The PDK used here is ASAP7 with modified .lib files: the timing, capacitance and power values were changed, while the .lef, .gds and wire RC files are unchanged. All results below are for the modified .lib, and differ from what the original PDK gives.

<file path="src/rtl/mux4_scan_ctrl.sv">
// Scan controller for a 4:1 mux: steps the select through channels 0..3 with a
// programmable dwell, samples the mux output once per channel and hands the word downstream.
module mux4_scan_ctrl #(
  parameter int DWELL = 2,
  parameter int CNT_W = 4
) (
  input  logic       clock,
  input  logic       reset,
  input  logic       start_in,
  input  logic       y_in,
  input  logic       ready_in,
  output logic [1:0] sel_out,
  output logic       busy_out,
  output logic [3:0] data_out,
  output logic       valid_out,
  output logic [1:0] dbg_state
);

  // Output handshake: data_out is offered while valid_out=1 and stays frozen until
  // an edge with valid_out && ready_in; ready_in while valid_out=0 has no effect.

  typedef enum logic [1:0] {
    IDLE = 2'd0,
    SCAN = 2'd1,
    DONE = 2'd2
  } state_t;

  localparam logic [CNT_W-1:0] LAST = CNT_W'(DWELL - 1);

  state_t           state_q, state_n;
  logic [CNT_W-1:0] cnt_q, cnt_n;
  logic [2:0]       shadow_q, shadow_n;
  logic [1:0]       sel_n;
  logic             busy_n;
  logic [3:0]       data_n;
  logic             valid_n;

  always_ff @(posedge clock) begin
    if (reset) begin
      state_q   <= IDLE;
      cnt_q     <= '0;
      shadow_q  <= '0;
      sel_out   <= '0;
      busy_out  <= 1'b0;
      data_out  <= '0;
      valid_out <= 1'b0;
    end else begin
      state_q   <= state_n;
      cnt_q     <= cnt_n;
      shadow_q  <= shadow_n;
      sel_out   <= sel_n;
      busy_out  <= busy_n;
      data_out  <= data_n;
      valid_out <= valid_n;
    end
  end

  always_comb begin
    state_n  = state_q;
    cnt_n    = cnt_q;
    shadow_n = shadow_q;
    sel_n    = sel_out;
    data_n   = data_out;
    valid_n  = valid_out;
    case (state_q)
      IDLE: begin
        valid_n = 1'b0;
        sel_n   = 2'd0;
        if (start_in) begin
          state_n = SCAN;
          cnt_n   = '0;
        end
      end
      SCAN: begin
        if (cnt_q == LAST) begin
          cnt_n = '0;
          case (sel_out)
            2'd0: begin shadow_n[0] = y_in; sel_n = 2'd1; end
            2'd1: begin shadow_n[1] = y_in; sel_n = 2'd2; end
            2'd2: begin shadow_n[2] = y_in; sel_n = 2'd3; end
            default: begin
              // channel 3 goes straight into the word; the shadow only holds 0..2
              data_n  = {y_in, shadow_q};
              valid_n = 1'b1;
              sel_n   = 2'd0;
              state_n = DONE;
            end
          endcase
        end else begin
          cnt_n = cnt_q + CNT_W'(1);
        end
      end
      DONE: begin
        if (valid_out && ready_in) begin
          valid_n = 1'b0;
          if (start_in) begin
            state_n = SCAN;
            cnt_n   = '0;
          end else begin
            state_n = IDLE;
          end
        end
      end
      default: begin
        state_n = IDLE;
        valid_n = 1'b0;
        sel_n   = 2'd0;
      end
    endcase
    busy_n = (state_n != IDLE);
  end

  assign dbg_state = state_q;

endmodule

</file>
<file path="config.mk">
export PLATFORM = asap7
export DESIGN_NAME = mux4_scan_ctrl
export DESIGN_NICKNAME = d
export VERILOG_FILES = /design/src/rtl/mux4_scan_ctrl.sv
export SDC_FILE = /design/constraint.sdc
export NUM_CORES = 1
export LEC_CHECK = 0
export ABC_AREA = 1
export BUFFER_PORTS_ARGS = -buffer_cell BUFx2_ASAP7_75t_R
export CAP_MARGIN = 5
export CORE_MARGIN = 1
export CORE_UTILIZATION = 30
export CORNER = WC
export DETAILED_ROUTE_END_ITERATION = 7
export SYNTH_ARGS = -nofsm -noshare
export SYNTH_HDL_FRONTEND = slang
export SYNTH_SLANG_ARGS = --single-unit
export WC_NLDM_LIB_FILES = /design/modified/asap7sc7p5t_AO_RVT_SS_nldm_211120.lib /design/modified/asap7sc7p5t_INVBUF_RVT_SS_nldm_220122.lib /design/modified/asap7sc7p5t_OA_RVT_SS_nldm_211120.lib /design/modified/asap7sc7p5t_SIMPLE_RVT_SS_nldm_211120.lib /design/modified/asap7sc7p5t_SEQ_RVT_SS_nldm_220123.lib
</file>
<file path="constraint.sdc">
# times in ps, capacitances in fF
create_clock -name clock -period 410 [get_ports clock]
set_input_delay 20.5 -clock clock [delete_from_list [all_inputs] [get_ports clock]]
set_output_delay 20.5 -clock clock [all_outputs]
set_load 5 [all_outputs]
</file>
<file path="asap7_excerpts/config.mk">
# Excerpt of asap7/config.mk
# The design's config.mk overrides what is set with ?=.
export DONT_USE_CELLS          = *x1p*_ASAP7* *xp*_ASAP7*
export DONT_USE_CELLS          += SDF* ICG*
export IO_PLACER_H             ?= M4
export IO_PLACER_V             ?= M5
export PLACE_DENSITY ?= 0.60
export MIN_ROUTING_LAYER       ?= M2
export MIN_CLK_ROUTING_LAYER   ?= M4
export MAX_ROUTING_LAYER       ?= M7
</file>
<file path="asap7_excerpts/tech.lef">
# Excerpt of asap7/lef/asap7_tech_1x_201209.lef
LAYER M1
  TYPE ROUTING ;
  DIRECTION VERTICAL ;
  PITCH 0.036 ;
  WIDTH 0.018 ;
END M1
LAYER M2
  TYPE ROUTING ;
  DIRECTION HORIZONTAL ;
  WIDTH 0.018 ;
  PITCH 0.045 0.036 ;
END M2
LAYER M3
  TYPE ROUTING ;
  DIRECTION VERTICAL ;
  PITCH 0.036 ;
  WIDTH 0.018 ;
END M3
LAYER M4
  TYPE ROUTING ;
  DIRECTION HORIZONTAL ;
  PITCH 0.048 ;
  WIDTH 0.024 ;
END M4
LAYER M5
  TYPE ROUTING ;
  DIRECTION VERTICAL ;
  PITCH 0.048 ;
  WIDTH 0.024 ;
END M5
LAYER M6
  TYPE ROUTING ;
  DIRECTION HORIZONTAL ;
  PITCH 0.064 ;
  WIDTH 0.032 ;
END M6
LAYER M7
  TYPE ROUTING ;
  DIRECTION VERTICAL ;
  PITCH 0.064 ;
  WIDTH 0.032 ;
  TYPE ROUTING ;
  DIRECTION VERTICAL ;
END M7
# Excerpt of asap7/lef/asap7sc7p5t_28_R_1x_220121a.lef
SITE asap7sc7p5t
  CLASS CORE ;
  SIZE 0.054 BY 0.270 ;
END asap7sc7p5t
</file>
<file path="asap7_excerpts/setRC.tcl">
# Excerpt of asap7/setRC.tcl
# Resistance in kohm and capacitance in fF, per um of wire. Final timing uses extracted values instead.
set_layer_rc -layer M2 -resistance 4.62311E-02 -capacitance 1.84542E-01
set_layer_rc -layer M3 -resistance 3.63251E-02 -capacitance 1.53955E-01
set_layer_rc -layer M4 -resistance 2.03083E-02 -capacitance 1.89434E-01
set_layer_rc -layer M5 -resistance 1.93005E-02 -capacitance 1.71593E-01
set_layer_rc -layer M6 -resistance 1.18619E-02 -capacitance 1.76146E-01
set_layer_rc -layer M7 -resistance 1.25311E-02 -capacitance 1.47030E-01
set_wire_rc -signal -resistance 3.23151E-02 -capacitance 1.73323E-01
set_wire_rc -clock -resistance 5.13971E-02 -capacitance 1.44549E-01
</file>
<file path="asap7_excerpts/modified/cells.lib">
/* modified .lib: these are not the original PDK's values */
/* An excerpt, not the whole library; the values are the modified ones that the flow read. Cells:
   for some kinds of gate, the type with the most total area after synthesis (run 1). It also covers
   part of the worst setup path after synthesis (run 1). Delay tables are given for some arcs of
   that path, cut to the rows and columns near its slews and loads. The other tables are samples,
   cut to their first index points. All files have the units and conditions of the first. Everything
   else is left out. */
/* /design/modified/asap7sc7p5t_AO_RVT_SS_nldm_211120.lib (modified) */
library (asap7sc7p5t_AO_RVT_SS_nldm_211120) {
  delay_model : table_lookup;
  capacitive_load_unit (1,ff);
  leakage_power_unit : "1pW";
  time_unit : "1ps";
  voltage_unit : "1V";
  nom_voltage : 0.63;
  lu_table_template (delay_template_7x7_x1) {
    variable_1 : input_net_transition;
    variable_2 : total_output_net_capacitance;
  }
  power_lut_template (power_template_7x7_x1) {
    variable_1 : input_transition_time;
    variable_2 : total_output_net_capacitance;
  }
  cell (AOI21x1_ASAP7_75t_R) {
    area : 0.11664;
    leakage_power () {
      value : 1139.53;
    }
    pin (Y) {
      direction : output;
      function : "(!A1 * !B) + (!A2 * !B)";
      timing () {
        related_pin : "A1";
        timing_sense : negative_unate;
        timing_type : combinational;
        cell_rise (delay_template_7x7_x1) {
          index_1 ("5, 10");
          index_2 ("0.36, 0.72");
          values ( \
            "15.8987, 19.1436", \
            "17.4681, 20.7365" \
          );
        }
      }
      internal_power () {
        related_pin : "B";
        when : "(!A1 * !A2)";
        rise_power (power_template_7x7_x1) {
          index_1 ("5, 10, 20");
          index_2 ("0.36, 0.72");
          values ( \
            "0.116378, 0.117803", \
            "0.114373, 0.115128", \
            "0.112058, 0.112802" \
          );
        }
      }
    }
    pin (A1) {
      direction : input;
      capacitance : 0.802971;
      rise_capacitance : 0.796232;
      fall_capacitance : 0.802971;
    }
    pin (A2) {
      direction : input;
      capacitance : 0.690575;
      rise_capacitance : 0.690575;
      fall_capacitance : 0.68882;
    }
    pin (B) {
      direction : input;
      capacitance : 0.831753;
      rise_capacitance : 0.831753;
      fall_capacitance : 0.830107;
    }
  }
}
/* /design/modified/asap7sc7p5t_INVBUF_RVT_SS_nldm_220122.lib (modified) */
library (asap7sc7p5t_INVBUF_RVT_SS_nldm_211120) {
  lu_table_template (delay_template_7x7_x1) {
    variable_1 : input_net_transition;
    variable_2 : total_output_net_capacitance;
  }
  cell (BUFx12f_ASAP7_75t_R) {
    area : 0.26244;
    leakage_power () {
      value : 5544.55;
    }
    pin (Y) {
      direction : output;
      function : "A";
      timing () {
        related_pin : "A";
        timing_sense : positive_unate;
        timing_type : combinational;
        cell_rise (delay_template_7x7_x1) {
          index_1 ("5, 10, 20");
          index_2 ("5.76, 11.52, 23.04");
          values ( \
            "23.6375, 28.0869, 35.9298", \
            "25.7876, 30.2383, 38.0766", \
            "29.898, 34.3198, 42.1849" \
          );
        }
      }
    }
    pin (A) {
      direction : input;
      capacitance : 1.47954;
      rise_capacitance : 1.47954;
      fall_capacitance : 1.47888;
    }
  }
  cell (INVx1_ASAP7_75t_R) {
    area : 0.04374;
    leakage_power () {
      value : 346.507;
    }
    pin (Y) {
      direction : output;
      function : "!A";
    }
    pin (A) {
      direction : input;
      capacitance : 0.578766;
      rise_capacitance : 0.578766;
      fall_capacitance : 0.578112;
    }
  }
  cell (INVx4_ASAP7_75t_R) {
    area : 0.08748;
    pin (Y) {
      direction : output;
      function : "!A";
      timing () {
        related_pin : "A";
        timing_sense : negative_unate;
        timing_type : combinational;
        cell_fall (delay_template_7x7_x1) {
          index_1 ("80, 160");
          index_2 ("5.76, 11.52, 23.04");
          values ( \
            "48.7528, 67.7305, 95.1004", \
            "66.1261, 92.6208, 131.468" \
          );
        }
      }
    }
    pin (A) {
      direction : input;
      capacitance : 2.17094;
      rise_capacitance : 2.17094;
      fall_capacitance : 2.16903;
    }
  }
}
/* /design/modified/asap7sc7p5t_OA_RVT_SS_nldm_211120.lib (modified) */
library (asap7sc7p5t_OA_RVT_SS_nldm_211120) {
  lu_table_template (delay_template_7x7_x1) {
    variable_1 : input_net_transition;
    variable_2 : total_output_net_capacitance;
  }
  cell (OA21x2_ASAP7_75t_R) {
    area : 0.10206;
    pin (Y) {
      direction : output;
      function : "(A1 * B) + (A2 * B)";
      timing () {
        related_pin : "A1";
        timing_sense : positive_unate;
        timing_type : combinational;
        cell_rise (delay_template_7x7_x1) {
          index_1 ("20, 40, 80");
          index_2 ("1.44, 2.88");
          values ( \
            "52.7711, 61.4448", \
            "62.5831, 71.2264", \
            "78.1722, 86.9834" \
          );
        }
      }
    }
    pin (A1) {
      direction : input;
      capacitance : 0.507875;
      rise_capacitance : 0.503248;
      fall_capacitance : 0.507875;
    }
    pin (A2) {
      direction : input;
      capacitance : 0.537495;
      rise_capacitance : 0.537495;
      fall_capacitance : 0.536724;
    }
    pin (B) {
      direction : input;
      capacitance : 0.526292;
      rise_capacitance : 0.526292;
      fall_capacitance : 0.520292;
    }
  }
  cell (OAI21x1_ASAP7_75t_R) {
    area : 0.11664;
    leakage_power () {
      value : 1661.01;
    }
    pin (Y) {
      direction : output;
      function : "(!A1 * !A2) + (!B)";
    }
    pin (A1) {
      direction : input;
      capacitance : 1.01796;
      rise_capacitance : 1.01796;
      fall_capacitance : 1.0083;
    }
    pin (A2) {
      direction : input;
      capacitance : 0.865623;
      rise_capacitance : 0.865623;
      fall_capacitance : 0.863774;
    }
    pin (B) {
      direction : input;
      capacitance : 1.15588;
      rise_capacitance : 1.15497;
      fall_capacitance : 1.15588;
    }
  }
}
/* /design/modified/asap7sc7p5t_SIMPLE_RVT_SS_nldm_211120.lib (modified) */
library (asap7sc7p5t_SIMPLE_RVT_SS_nldm_211120) {
  lu_table_template (delay_template_7x7_x1) {
    variable_1 : input_net_transition;
    variable_2 : total_output_net_capacitance;
  }
  power_lut_template (power_template_7x7_x1) {
    variable_1 : input_transition_time;
    variable_2 : total_output_net_capacitance;
  }
  cell (AND2x2_ASAP7_75t_R) {
    area : 0.08748;
    leakage_power () {
      value : 1422.83;
    }
    pin (Y) {
      direction : output;
      function : "(A * B)";
      timing () {
        related_pin : "A";
        timing_sense : positive_unate;
        timing_type : combinational;
        cell_rise (delay_template_7x7_x1) {
          index_1 ("5, 10");
          index_2 ("1.44, 2.88, 5.76");
          values ( \
            "52.1301, 62.5828, 80.9931", \
            "54.7571, 65.2046, 83.6278" \
          );
        }
      }
    }
    pin (A) {
      direction : input;
      capacitance : 0.411696;
      rise_capacitance : 0.411696;
      fall_capacitance : 0.402182;
    }
    pin (B) {
      direction : input;
      capacitance : 0.451157;
      rise_capacitance : 0.450697;
      fall_capacitance : 0.451157;
    }
  }
  cell (NAND2x2_ASAP7_75t_R) {
    area : 0.1458;
    leakage_power () {
      value : 1835.81;
    }
    pin (Y) {
      direction : output;
      function : "(!A) + (!B)";
      timing () {
        related_pin : "B";
        timing_sense : negative_unate;
        timing_type : combinational;
        cell_rise (delay_template_7x7_x1) {
          index_1 ("20, 40, 80, 160");
          index_2 ("2.88, 5.76");
          values ( \
            "40.7178, 58.0932", \
            "53.5353, 71.4675", \
            "71.4981, 95.6518", \
            "96.5655, 129.788" \
          );
        }
      }
    }
    pin (A) {
      direction : input;
      capacitance : 1.63001;
      rise_capacitance : 1.63001;
      fall_capacitance : 1.5746;
    }
    pin (B) {
      direction : input;
      capacitance : 1.73896;
      rise_capacitance : 1.73896;
      fall_capacitance : 1.73686;
    }
  }
  cell (NOR2x2_ASAP7_75t_R) {
    area : 0.1458;
    leakage_power () {
      value : 1406.63;
    }
    pin (Y) {
      direction : output;
      function : "(!A * !B)";
      timing () {
        related_pin : "A";
        timing_sense : negative_unate;
        timing_type : combinational;
        cell_rise (delay_template_7x7_x1) {
          index_1 ("20, 40, 80");
          index_2 ("2.88, 5.76");
          values ( \
            "31.8689, 44.7904", \
            "38.2588, 51.9873", \
            "46.6655, 63.3301" \
          );
        }
      }
      internal_power () {
        related_pin : "B";
        rise_power (power_template_7x7_x1) {
          index_1 ("5, 10");
          index_2 ("1.44, 2.88, 5.76");
          values ( \
            "0.271507, 0.275261, 0.277826", \
            "0.266773, 0.272015, 0.27616" \
          );
        }
      }
    }
    pin (A) {
      direction : input;
      capacitance : 1.52051;
      rise_capacitance : 1.47717;
      fall_capacitance : 1.52051;
    }
    pin (B) {
      direction : input;
      capacitance : 1.61886;
      rise_capacitance : 1.61886;
      fall_capacitance : 1.61675;
    }
  }
  cell (OR3x1_ASAP7_75t_R) {
    area : 0.08748;
    leakage_power () {
      value : 1129.64;
    }
    pin (Y) {
      direction : output;
      function : "(A) + (B) + (C)";
      timing () {
        related_pin : "A";
        timing_sense : positive_unate;
        timing_type : combinational;
        cell_rise (delay_template_7x7_x1) {
          index_1 ("5, 10, 20");
          index_2 ("0.72, 1.44");
          values ( \
            "27.9137, 34.9852", \
            "30.4442, 37.5505", \
            "35.4908, 42.5594" \
          );
        }
      }
    }
    pin (A) {
      direction : input;
      capacitance : 0.450327;
      rise_capacitance : 0.450327;
      fall_capacitance : 0.44972;
    }
    pin (B) {
      direction : input;
      capacitance : 0.41894;
      rise_capacitance : 0.413533;
      fall_capacitance : 0.41894;
    }
    pin (C) {
      direction : input;
      capacitance : 0.419368;
      rise_capacitance : 0.412042;
      fall_capacitance : 0.419368;
    }
  }
  cell (XNOR2x2_ASAP7_75t_R) {
    area : 0.16038;
    leakage_power () {
      value : 1738.38;
    }
    pin (Y) {
      direction : output;
      function : "(A * B) + (!A * !B)";
      timing () {
        related_pin : "A";
        timing_sense : positive_unate;
        timing_type : combinational;
        when : "B";
        cell_rise (delay_template_7x7_x1) {
          index_1 ("5, 10");
          index_2 ("1.44, 2.88, 5.76");
          values ( \
            "35.7707, 42.3723, 53.7785", \
            "37.2553, 43.8591, 55.2665" \
          );
        }
      }
    }
    pin (A) {
      direction : input;
      capacitance : 0.703709;
      rise_capacitance : 0.703074;
      fall_capacitance : 0.703709;
    }
    pin (B) {
      direction : input;
      capacitance : 0.669857;
      rise_capacitance : 0.669857;
      fall_capacitance : 0.603445;
    }
  }
}
/* /design/modified/asap7sc7p5t_SEQ_RVT_SS_nldm_220123.lib (modified) */
library (asap7sc7p5t_SEQ_RVT_SS_nldm_220123) {
  lu_table_template (delay_template_7x7) {
    variable_1 : input_net_transition;
    variable_2 : total_output_net_capacitance;
  }
  power_lut_template (passive_power_template_7x1) {
    variable_1 : input_transition_time;
  }
  cell (DFFHQNx1_ASAP7_75t_R) {
    area : 0.2916;
    leakage_power () {
      value : 2077.84;
    }
    pin (QN) {
      direction : output;
      function : "IQN";
      timing () {
        related_pin : "CLK";
        timing_sense : non_unate;
        timing_type : rising_edge;
        cell_rise (delay_template_7x7) {
          index_1 ("5, 10");
          index_2 ("2.88, 5.76");
          values ( \
            "110.418, 136.596", \
            "112.66, 138.833" \
          );
        }
      }
    }
    pin (CLK) {
      direction : input;
      capacitance : 0.299247;
      rise_capacitance : 0.2992;
      fall_capacitance : 0.299247;
      internal_power () {
        when : "(!D * !QN)";
        fall_power (passive_power_template_7x1) {
          index_1 ("5, 10");
          values ( \
            "0.428737, 0.426739" \
          );
        }
      }
    }
    pin (D) {
      direction : input;
      capacitance : 0.351566;
      rise_capacitance : 0.351566;
      fall_capacitance : 0.3475;
    }
    ff (IQN,IQNN) {
      clocked_on : "CLK";
      next_state : "!D";
    }
  }
}
</file>
# results with the modified .lib
# The excerpt's cells in the synthesized netlist (run 1)
# synth_cells_by_type
cell_type	count	area_um2
DFFHQNx1	17	4.957
AOI21x1	14	1.633
NOR2x2	7	1.021
BUFx12f	3	0.787
INVx1	14	0.612
NAND2x2	4	0.583
OAI21x1	4	0.467
OA21x2	4	0.408
INVx4	3	0.262
XNOR2x2	1	0.160
AND2x2	1	0.087
OR3x1	1	0.087
types not in the excerpt (13)	44	5.511
total	117	16.577

# Cell delays on the worst setup path before layout (run 1)
# Ideal clock, no wire load.
# synth_path_start
path_kind	register to register
launch_clock_arrival_ps	0.0
# synth_arcs
cell_type	pins	edges	in_slew_ps	load_cap_fF	arc_delay_ps
DFFHQNx1	CLK -> QN	rise -> rise	0.0	4.27	120.8
INVx4	A -> Y	rise -> fall	95.8	6.74	55.7
NAND2x2	B -> Y	fall -> rise	60.3	3.65	68.3
INVx4	A -> Y	rise -> fall	93.2	6.95	55.8
NOR2x2	A -> Y	fall -> rise	60.3	2.96	42.9
OA21x2	A1 -> Y	rise -> rise	54.4	0.35	61.6
# synth_path_end
arrival_ps	405.1
required_ps	373.0
setup_slack_ps	-32.1

# results with the modified .lib
==> reports/summary.txt, run 1 <==
# port buffers -> 14
unrepaired setup endpoints after global routing -> true
fin crit share -> 97.01%
RePlAce Congestion -> 0.5014
#FFs+latches synth -> 17
vias per cell -> 4.936
CTS Root Cell -> BUFx2
Bufs and invs on worst path -> 2
first-pass GRT wire length -> 429 um
CTS tree -> built
Area Overhead vs Synth -> 30.43%
critical path, cell by cell -> INVx4 -> NAND2x2 -> BUFx6f -> NOR3x2 -> NOR2x2 -> AOI21x1
FILL cells -> 260
Clock Skew -> 4.665 ps
Mapped Nets -> 122
Synth area leaders -> DFFHQNx1 30%, AOI21x1 9.9%, AOI211x1 7.4%
Peak VDD IR -> 0.0009198 V
largest net degree at the start of global routing -> 14
Final Hold Fails -> 0
CP peak stage delay -> 129 ps
Req. time, crit path -> 455 ps
Yosys top cell by area -> DFFHQNx1
register area share after synthesis -> 29.90%
dpl ws -> 4.629 ps
R2R Path End -> busy_out
clock period minus final worst setup slack -> 397.7 ps
Die Y-Extent -> 9.433 um
IO Count -> 15
Ys Warns -> 1
Worst Hold Endpoint -> busy_out
worst min-delay path class -> in2reg
Worst-Skew Late Latency -> 69 ps
r2r worst-path depth -> 6
Core Area -> 53.93 um2
largest fanout on the critical path -> 7
Final Max Slew Viols -> 0
status -> finished, final reports clean
Yosys cell types -> 25
Placed Area -> 20.25 um2
Syn Std Cell Area -> 16.58 um2
Routed wire per std cell -> 1.245 um
PD cells -> 3792 nW/um2
Critical Path AT -> 443 ps
CTS Buf Count -> 3
antenna fix cells -> 0
reg2reg start -> dbg_state[0]
number of global-route vias before repair -> 980
register area -> 4.957 um2
fraction of layout cells with a size suffix above 1 -> 48.00%
max_slew headroom -> 71.11%
Reg2Reg Setup Slack -> 12 ps
Crit. End Element -> register
grt ovf -> 0
Final Instance Area -> 21.62 um2
clk slew on worst S/H paths -> 44 ps
Initial Util -> 30.74%
final setup fails -> 0
die area -> 88.98 um2
ANT nets after route -> 0
Post-Syn Instances -> 117
Startpoint Class -> register
hold_ws -> 25.04 ps
CTS H-tree lvls -> 1
Layout Nets -> 156
DRC viols -> 0
Mapped Avg Cell Area -> 0.1417 um2
# clock sinks -> 17
Rows -> 27
max cap viols -> 0
Levels on crit path -> 6
CTS max path bufs -> 2
DR iter-0 viols -> 4
GRT Util Overall -> 3.818%
worst hold stages -> 4
chip width -> 9.433 um
worst slew pin tran -> 92.45 ps
hold path start -> reset
1st-pass router iterations -> 2
Multi-input gate area -> 9.040 um2
post-synth top area share -> 29.90%
HPWL Detailed -> 213.7 um
Leakage Power -> 168.4 nW
Via Count -> 1007
CP max stage cell -> DFFHQNx1
final wirelength -> 254 um
Top delay family on crit path -> simple AND/OR/NAND/NOR gates
final worst slack -> 12.25 ps
Max Freq -> 2514 MHz
CP startpoint -> dbg_state[0]
WS Path Type -> reg2reg
-- routing by layer --
layer	routed length, um	global-route usage [%]	up-vias
M7	0	0	-
M6	0	0	0
M5	5	1.692	0
M4	14	1.156	7
M3	121	7.240	23
M2	113	8.513	548
M1	-	-	429
-- registers in the layout, indices dropped and copies added (netlist names) --
name / cells
busy_out: 1
cnt_q: 4
data_out: 4
valid_out: 1
dbg_state: 2
shadow_q: 3
sel_out: 2
-- worst register-to-register path, delay by kind of cell (launching register included) --
kind,cells,stage delay [ps]
AND/OR/NAND/NOR,3,133
flip-flops,1,129
buffers and inverters,2,86
AO/OA/AOI/OAI,1,26
-- worst max path at each step --
stage | to
floorplan | cnt_q[0]
global placement | busy_out
detailed placement | busy_out
CTS | busy_out
global route | busy_out
finish | busy_out
-- synthesized netlist by cell type (all sizes together) --
library cell,count
OA21,4
NOR3,9
AOI211,7
NOR2,16
BUF,7
AOI22,1
AOI21,14
XOR2,1
OR3,1
XNOR2,1
AND2,1
INV,25
OAI21,4
DFFHQN,17
NAND2,9
-- logic make-up after synthesis --
family,share of synthesized area (%)
and+or+nand+nor,29.20
AOI/OAI and AO/OA,23.39
xor gates and xnor gates,1.935
DFF,29.90
buffers and inverters,15.57
-- power breakdown --
part / internal, W / switching (W)
clock: 0.0000138 / 0.00000968
sequential: 0.0000376 / 0.000000553
combinational: 0.00000944 / 0.0000107
total: 0.0000609 / 0.0000209
-- what timing repair did --
item | in CTS | in global routing
endpoints found under the setup margin | 1 | 6
pin swaps | 2 | 5
hold buffers | 1 | 0
endpoints found under the hold margin | 1 | 0
resized for setup | 0 | 0
setup buffers | 2 | 4
-- per-stage QoR --
stage / cells / TNS (ps) / total power [W] / util, %
3_3_place_gp: 193 / 0 / 0.00005711 / 37.55
6_report: 204 / 0 / 0.00008200 / 40.09
3_5_place_dp: 193 / 0 / 0.00005720 / 37.55
5_1_grt: 204 / -6.357 / 0.00008441 / 40.09
4_1_cts: 200 / 0 / 0.00008075 / 39.01
2_1_floorplan: 117 / -253.3 / 0.00005360 / -
-- area by class of cell --
type	count	area share, %
multi-input cells	68	41.81
inverters	25	6.811
flip-flops and latches	17	22.93
repair buffers	36	19.22
clock buffers	4	1.955
well taps	54	7.283
-- cell usage in the layout (no fill, tap or decap), drive strengths merged --
cell type and n:
AND2 1, AOI21 14, AOI211 7, AOI22 1, BUF 40, DFFHQN 17, INV 25, NAND2 9
NOR2 16, NOR3 9, OA21 4, OAI21 4, OR3 1, XNOR2 1, XOR2 1
Power figures use the tool's default switching activity.
==> inputs of run 2 (changes only) <==
clock period = 390 ps   (was 410 ps; I/O delays follow)
# results with the modified .lib
==> run 2 against run 1 <==
The flow now finishes with violations (setup timing). Critical endpoint is now cnt_q[2]. First-iteration DRC count increased to 3.3 times the previous value. Routed wire length up 7.9%. Cell count up 0.98%. Via count shrank 0.20%. Design area up 3.8%.
==> reports/summary.txt, run 2 (synthesis gave the netlist of run 1 again) <==
combinational group share of total power -> 26.1%
largest fanout on the critical path -> 5
clk slew on worst S/H paths -> 43 ps
number of global-route vias before repair -> 1031
Startpoint Class -> register
# clock sinks -> 17
IO Count -> 15
Critical Path AT -> 443 ps
Max Freq -> 2498 MHz
Bufs and invs on worst path -> 3
fraction of layout cells with a size suffix above 1 -> 51.32%
vias per cell -> 4.879
end of the critical path -> cnt_q[2]
# port buffers -> 14
RePlAce Congestion -> 0.4835
Routed wire per std cell -> 1.330 um
max cap viols -> 0
CTS H-tree lvls -> 1
unrepaired setup endpoints after global routing -> true
Final Hold Fails -> 0
Req. time, crit path -> 433 ps
final wirelength -> 274 um
CP peak stage delay -> 128 ps
CTS Buf Count -> 3
CP max stage cell -> DFFHQNx1
most frequent cells in the layout -> 23 x BUFx6f, 17 x DFFHQNx1, 17 x BUFx2
Rows -> 27
Worst-Skew Late Latency -> 68 ps
final setup fails -> 6
PD cells -> 3895 nW/um2
Fin Setup TNS -> -34.87 ps
reg2reg start -> dbg_state[0]
Clock Skew -> 4.210 ps
Top delay family on crit path -> flip-flops
antenna fix cells -> 0
CTS tree -> built
Top Registers -> cnt_q: 4 flops, data_out: 4 flops, shadow_q: 3 flops
Die Y-Extent -> 9.433 um
GRT Util Overall -> 4.202%
R2R Path End -> cnt_q[2]
worst slew pin tran -> 115.4 ps
1st-pass router iterations -> 2
ANT nets after route -> 0
r2r worst-path depth -> 7
internal power -> 0.00006477 W
DR iter-0 viols -> 13
final cell count without fillers -> 206
final worst slack -> -10.36 ps
Seq pwr share -> 46.0%
status -> finished with violations
Pwr Total -> 0.00008740 W
Area Overhead vs Synth -> 35.36%
Via Count -> 1005
Placed Area -> 20.38 um2
worst min-delay path class -> in2reg
CP startpoint -> dbg_state[0]
die area -> 88.98 um2
grt ovf -> 0
failing checks -> setup timing
fin crit share -> 102.7%
Levels on crit path -> 7
power share of the clock group -> 28.0%
Final Instance Area -> 22.44 um2
largest net degree at the start of global routing -> 14
most common cell after layout, fill and taps aside -> BUFx6f
CTS Root Cell -> BUFx2
Peak VDD IR -> 0.001121 V
switching pwr -> 0.00002245 W
critical path, cell by cell -> INVx4 -> NAND2x2 -> BUFx6f -> INVx5 -> NOR2x2 -> NAND2x1 -> AOI21x1
Leakage Power -> 181.1 nW
FILL cells -> 275
first-pass GRT wire length -> 469 um
WS Path Type -> reg2reg
Reg2Reg Setup Slack -> -10 ps
Net Sw Frac -> 25.69%
DRC viols -> 0
Layout Nets -> 158
Final Max Slew Viols -> 0
HPWL Detailed -> 216.8 um
Initial Util -> 30.74%
chip width -> 9.433 um
clock period minus final worst setup slack -> 400.4 ps
Crit. End Element -> register
CTS max path bufs -> 2
Core Area -> 53.93 um2
max_slew headroom -> 63.93%
placed cell count -> 193
[run 2: cell types whose count changed in the layout (fill, tap and decap cells not counted), sizes merged]
cell | before | now
BUF | 40 | 42
[run 2: worst min path at each step]
stage	from	end	slack [ps]	depth (start not counted)
floorplan	reset	shadow_q[0]	51	2
global placement	reset	busy_out	85	3
detailed placement	reset	busy_out	87	3
CTS	reset	cnt_q[1]	1	3
global route	reset	busy_out	0.7	3
finish	reset	busy_out	4	3
[run 2: worst register-to-register path: cells and delay by family, from the launching register on]
kind | cells | stage delay [ps]
AOI/OAI and AO/OA | 1 | 30
buffers and inverters | 3 | 108
DFF | 1 | 128
and+or+nand+nor | 3 | 109
[run 2: per-layer routing]
layer	vias up	wire [um]	global-route usage (%)
M1	432	-	-
M2	545	120	9.805
M3	23	131	7.739
M4	5	15	1.480
M5	0	7	1.450
M6	0	0	0
M7	-	0	0
[run 2: what timing repair did]
action | in CTS | in global routing
endpoints found under the hold margin | 0 | 0
resized for setup | 4 | 2
setup buffers | 6 | 3
pin swaps | 9 | 8
hold buffers | 0 | 0
endpoints found under the setup margin | 16 | 17
[run 2: power by group through the flow]
stage | Sequential [W] | Combinational [W] | Clock, W
5_1_grt | 0.0000402 | 0.0000239 | 0.0000262
4_1_cts | 0.0000402 | 0.0000218 | 0.0000252
3_3_place_gp | 0.0000418 | 0.0000192 | 0
6_report | 0.0000402 | 0.0000228 | 0.0000244
2_1_floorplan | 0.0000419 | 0.0000146 | 0
3_5_place_dp | 0.0000418 | 0.0000193 | 0
[run 2: stage by stage]
stage / utilization (%) / hold WS (ps) / setup slack [ps]
final: 41.61 / 3.556 / -10.36
after global placement: 37.79 / 85.02 / -7.047
after detailed placement: 37.79 / 86.73 / -17.68
after global routing: 41.61 / 0.7486 / -27.32
after CTS: 40.74 / 1.317 / -7.314
after floorplan: - / 50.81 / -51.46
[run 2: layout make-up]
cell class / instances / area, um2 / share of cell area (%)
Multi-Input combinational cell: 68 / 9.346 / 41.65
Timing Repair Buffer: 38 / 4.636 / 20.66
Inverter: 25 / 1.502 / 6.693
Tap cell: 54 / 1.575 / 7.018
Sequential cell: 17 / 4.957 / 22.09
Clock buffer: 4 / 0.4228 / 1.884
==> inputs of run 3 (changes only) <==
CORE_UTILIZATION = 58   (was 30)
MAX_ROUTING_LAYER = M5   (was unset)
PLACE_DENSITY = 0.81   (was unset)
# results with the modified .lib
==> run 3 against run 2 <==
The flow still finishes with violations (setup timing). Largest cell class unchanged. Fmax fell by 1.9%. Register-to-register slack worse by 8 ps. Worst setup slack got worse by 7.7 ps. Sequential power barely moved. Sequential share of layout area rose by 0.76 points. Via count up 4.0%. First-iteration DRC count decreased by 7.7%. Critical path type unchanged. Count of clock-buffer cells in the layout did not move. Cell count fell by 9.2%. Die area decreased by 39%.
==> reports/summary.txt, run 3 (synthesis gave the netlist of run 1 again) <==
final worst slack -> -18.08 ps
Via Count -> 1045
routed wl M3 -> 147 um
most frequent cells in the layout -> 21 x BUFx6f, 17 x DFFHQNx1, 17 x BUFx2
Worst-Skew Late Latency -> 69 ps
clk slew on worst S/H paths -> 45 ps
final setup fails -> 11
Req. time, crit path -> 434 ps
Area Overhead vs Synth -> 30.87%
Clock Skew -> 4.399 ps
Bufs and invs on worst path -> 1
most common cell after layout, fill and taps aside -> BUFx6f
Final Max Slew Viols -> 0
failing checks -> setup timing
Crit path top cell by count -> NOR2x2
Pwr Total -> 0.00008707 W
chip width -> 7.346 um
Top Registers -> cnt_q: 4 flops, data_out: 4 flops, shadow_q: 3 flops
# port buffers -> 14
Die Y-Extent -> 7.346 um
Peak VDD IR -> 0.002829 V
antenna fix cells -> 0
unrepaired setup endpoints after global routing -> true
CTS tree -> built
Max Freq -> 2451 MHz
CTS Buf Count -> 3
worst slew pin tran -> 127.3 ps
Leakage Power -> 176.6 nW
r2r worst-path depth -> 6
Top delay family on crit path -> simple AND/OR/NAND/NOR gates
Reg2Reg Setup Slack -> -18 ps
Core Area -> 27.15 um2
HPWL Detailed -> 213.8 um
DRC viols -> 0
IO Count -> 15
worst min-delay path class -> in2reg
CP max stage cell -> DFFHQNx1
CTS H-tree lvls -> 1
Worst Hold Endpoint -> busy_out
status -> finished with violations
1st-pass router iterations -> 2
CP peak stage delay -> 115 ps
RePlAce Congestion -> 0.5648
Layout Nets -> 155
Final Hold Fails -> 0
fin crit share -> 104.6%
fraction of layout cells with a size suffix above 1 -> 52.35%
Critical Path AT -> 452 ps
largest fanout on the critical path -> 4
Startpoint Class -> register
M4 wire length -> 11 um
largest net degree at the start of global routing -> 15
Initial Util -> 61.06%
Fin Setup TNS -> -114.4 ps
vias per cell -> 5.588
CTS Root Cell -> BUFx2
Rows -> 19
R2R Path End -> sel_out[0]
PD cells -> 4013 nW/um2
worst hold stages -> 2
WL M2 -> 115 um
Crit. End Element -> register
DR iter-0 viols -> 12
WS Path Type -> reg2reg
CTS max path bufs -> 2
Routed wire per std cell -> 1.508 um
max cap viols -> 0
max_slew headroom -> 60.20%
grt ovf -> 0
# clock sinks -> 17
Levels on crit path -> 6
critical path, cell by cell -> BUFx6f -> NAND2x2 -> NOR2x2 -> NOR2x2 -> NOR2x1 -> AOI21x1
reg2reg start -> cnt_q[1]
first-pass GRT wire length -> 433 um
GRT Util Overall -> 8.539%
final wirelength -> 282 um
ANT nets after route -> 0
number of global-route vias before repair -> 1024
hold path start -> reset
die area -> 53.96 um2
clock period minus final worst setup slack -> 408.1 ps
## run 3: changes by cell type in the layout (fill, tap and decap cells not counted), sizes merged
cell | before | now
BUF | 42 | 39
## run 3: how the worst max path moves through the flow
stage                       startpoint          to
after floorplan           dbg_state[0]    cnt_q[0]
after global placement        cnt_q[1]  sel_out[1]
after detailed placement      cnt_q[1]  sel_out[0]
after CTS                 dbg_state[0]    busy_out
after global routing          cnt_q[1]  sel_out[0]
final                         cnt_q[1]  sel_out[0]
## run 3: area by class of cell
type | count | area (um2)
Sequential cell | 17 | 4.957
Clock buffer | 4 | 0.4228
Fill cell | 129 | 5.453
Timing Repair Buffer | 35 | 4.082
Multi-Input combinational cell | 68 | 9.608
Inverter | 25 | 1.516
Tap cell | 38 | 1.108
## run 3: worst reg2reg max path: stages (launching register included)
cell	delay, ps
DFFHQNx1	115
BUFx6f	46
NAND2x2	61
NOR2x2	63
NOR2x2	42
NOR2x1	32
AOI21x1	25
## run 3: timing repair
| action | in CTS | in global routing |
|---|---|---|
| pin swaps | 9 | 12 |
| setup buffers | 1 | 5 |
| cloned | 0 | 0 |
| endpoints found under the setup margin | 17 | 17 |
| hold buffers | 0 | 0 |
| resized for setup | 2 | 6 |
## run 3: report_power, final
part / total, W / switching [W] / internal, W
Sequential: 0.0000402 / 0.000000615 / 0.0000396
Combinational: 0.0000219 / 0.0000124 / 0.00000934
Clock: 0.0000250 / 0.0000104 / 0.0000145
## run 3: through the flow
step	instance area [um2]	hold WS (ps)	util [%]	worst slack, ps	cells
finish	21.70	6.644	79.91	-18.08	187
global route	21.70	2.811	79.91	-32.33	187
floorplan	16.71	50.81	-	-51.46	117
CTS	20.60	4.588	75.89	-23.37	182
detailed placement	19.92	92.18	73.36	-36.70	177
global placement	19.92	91.37	73.36	-27.28	177
## run 3: routing by layer
layer,vias to the layer above,GRT usage [%],share of wire (%)
M1,424,-,-
M2,584,14.58,41
M3,27,13.47,52
M4,10,1.932,3.9
M5,0,1.811,2.5
M6,0,-,0
M7,-,-,0
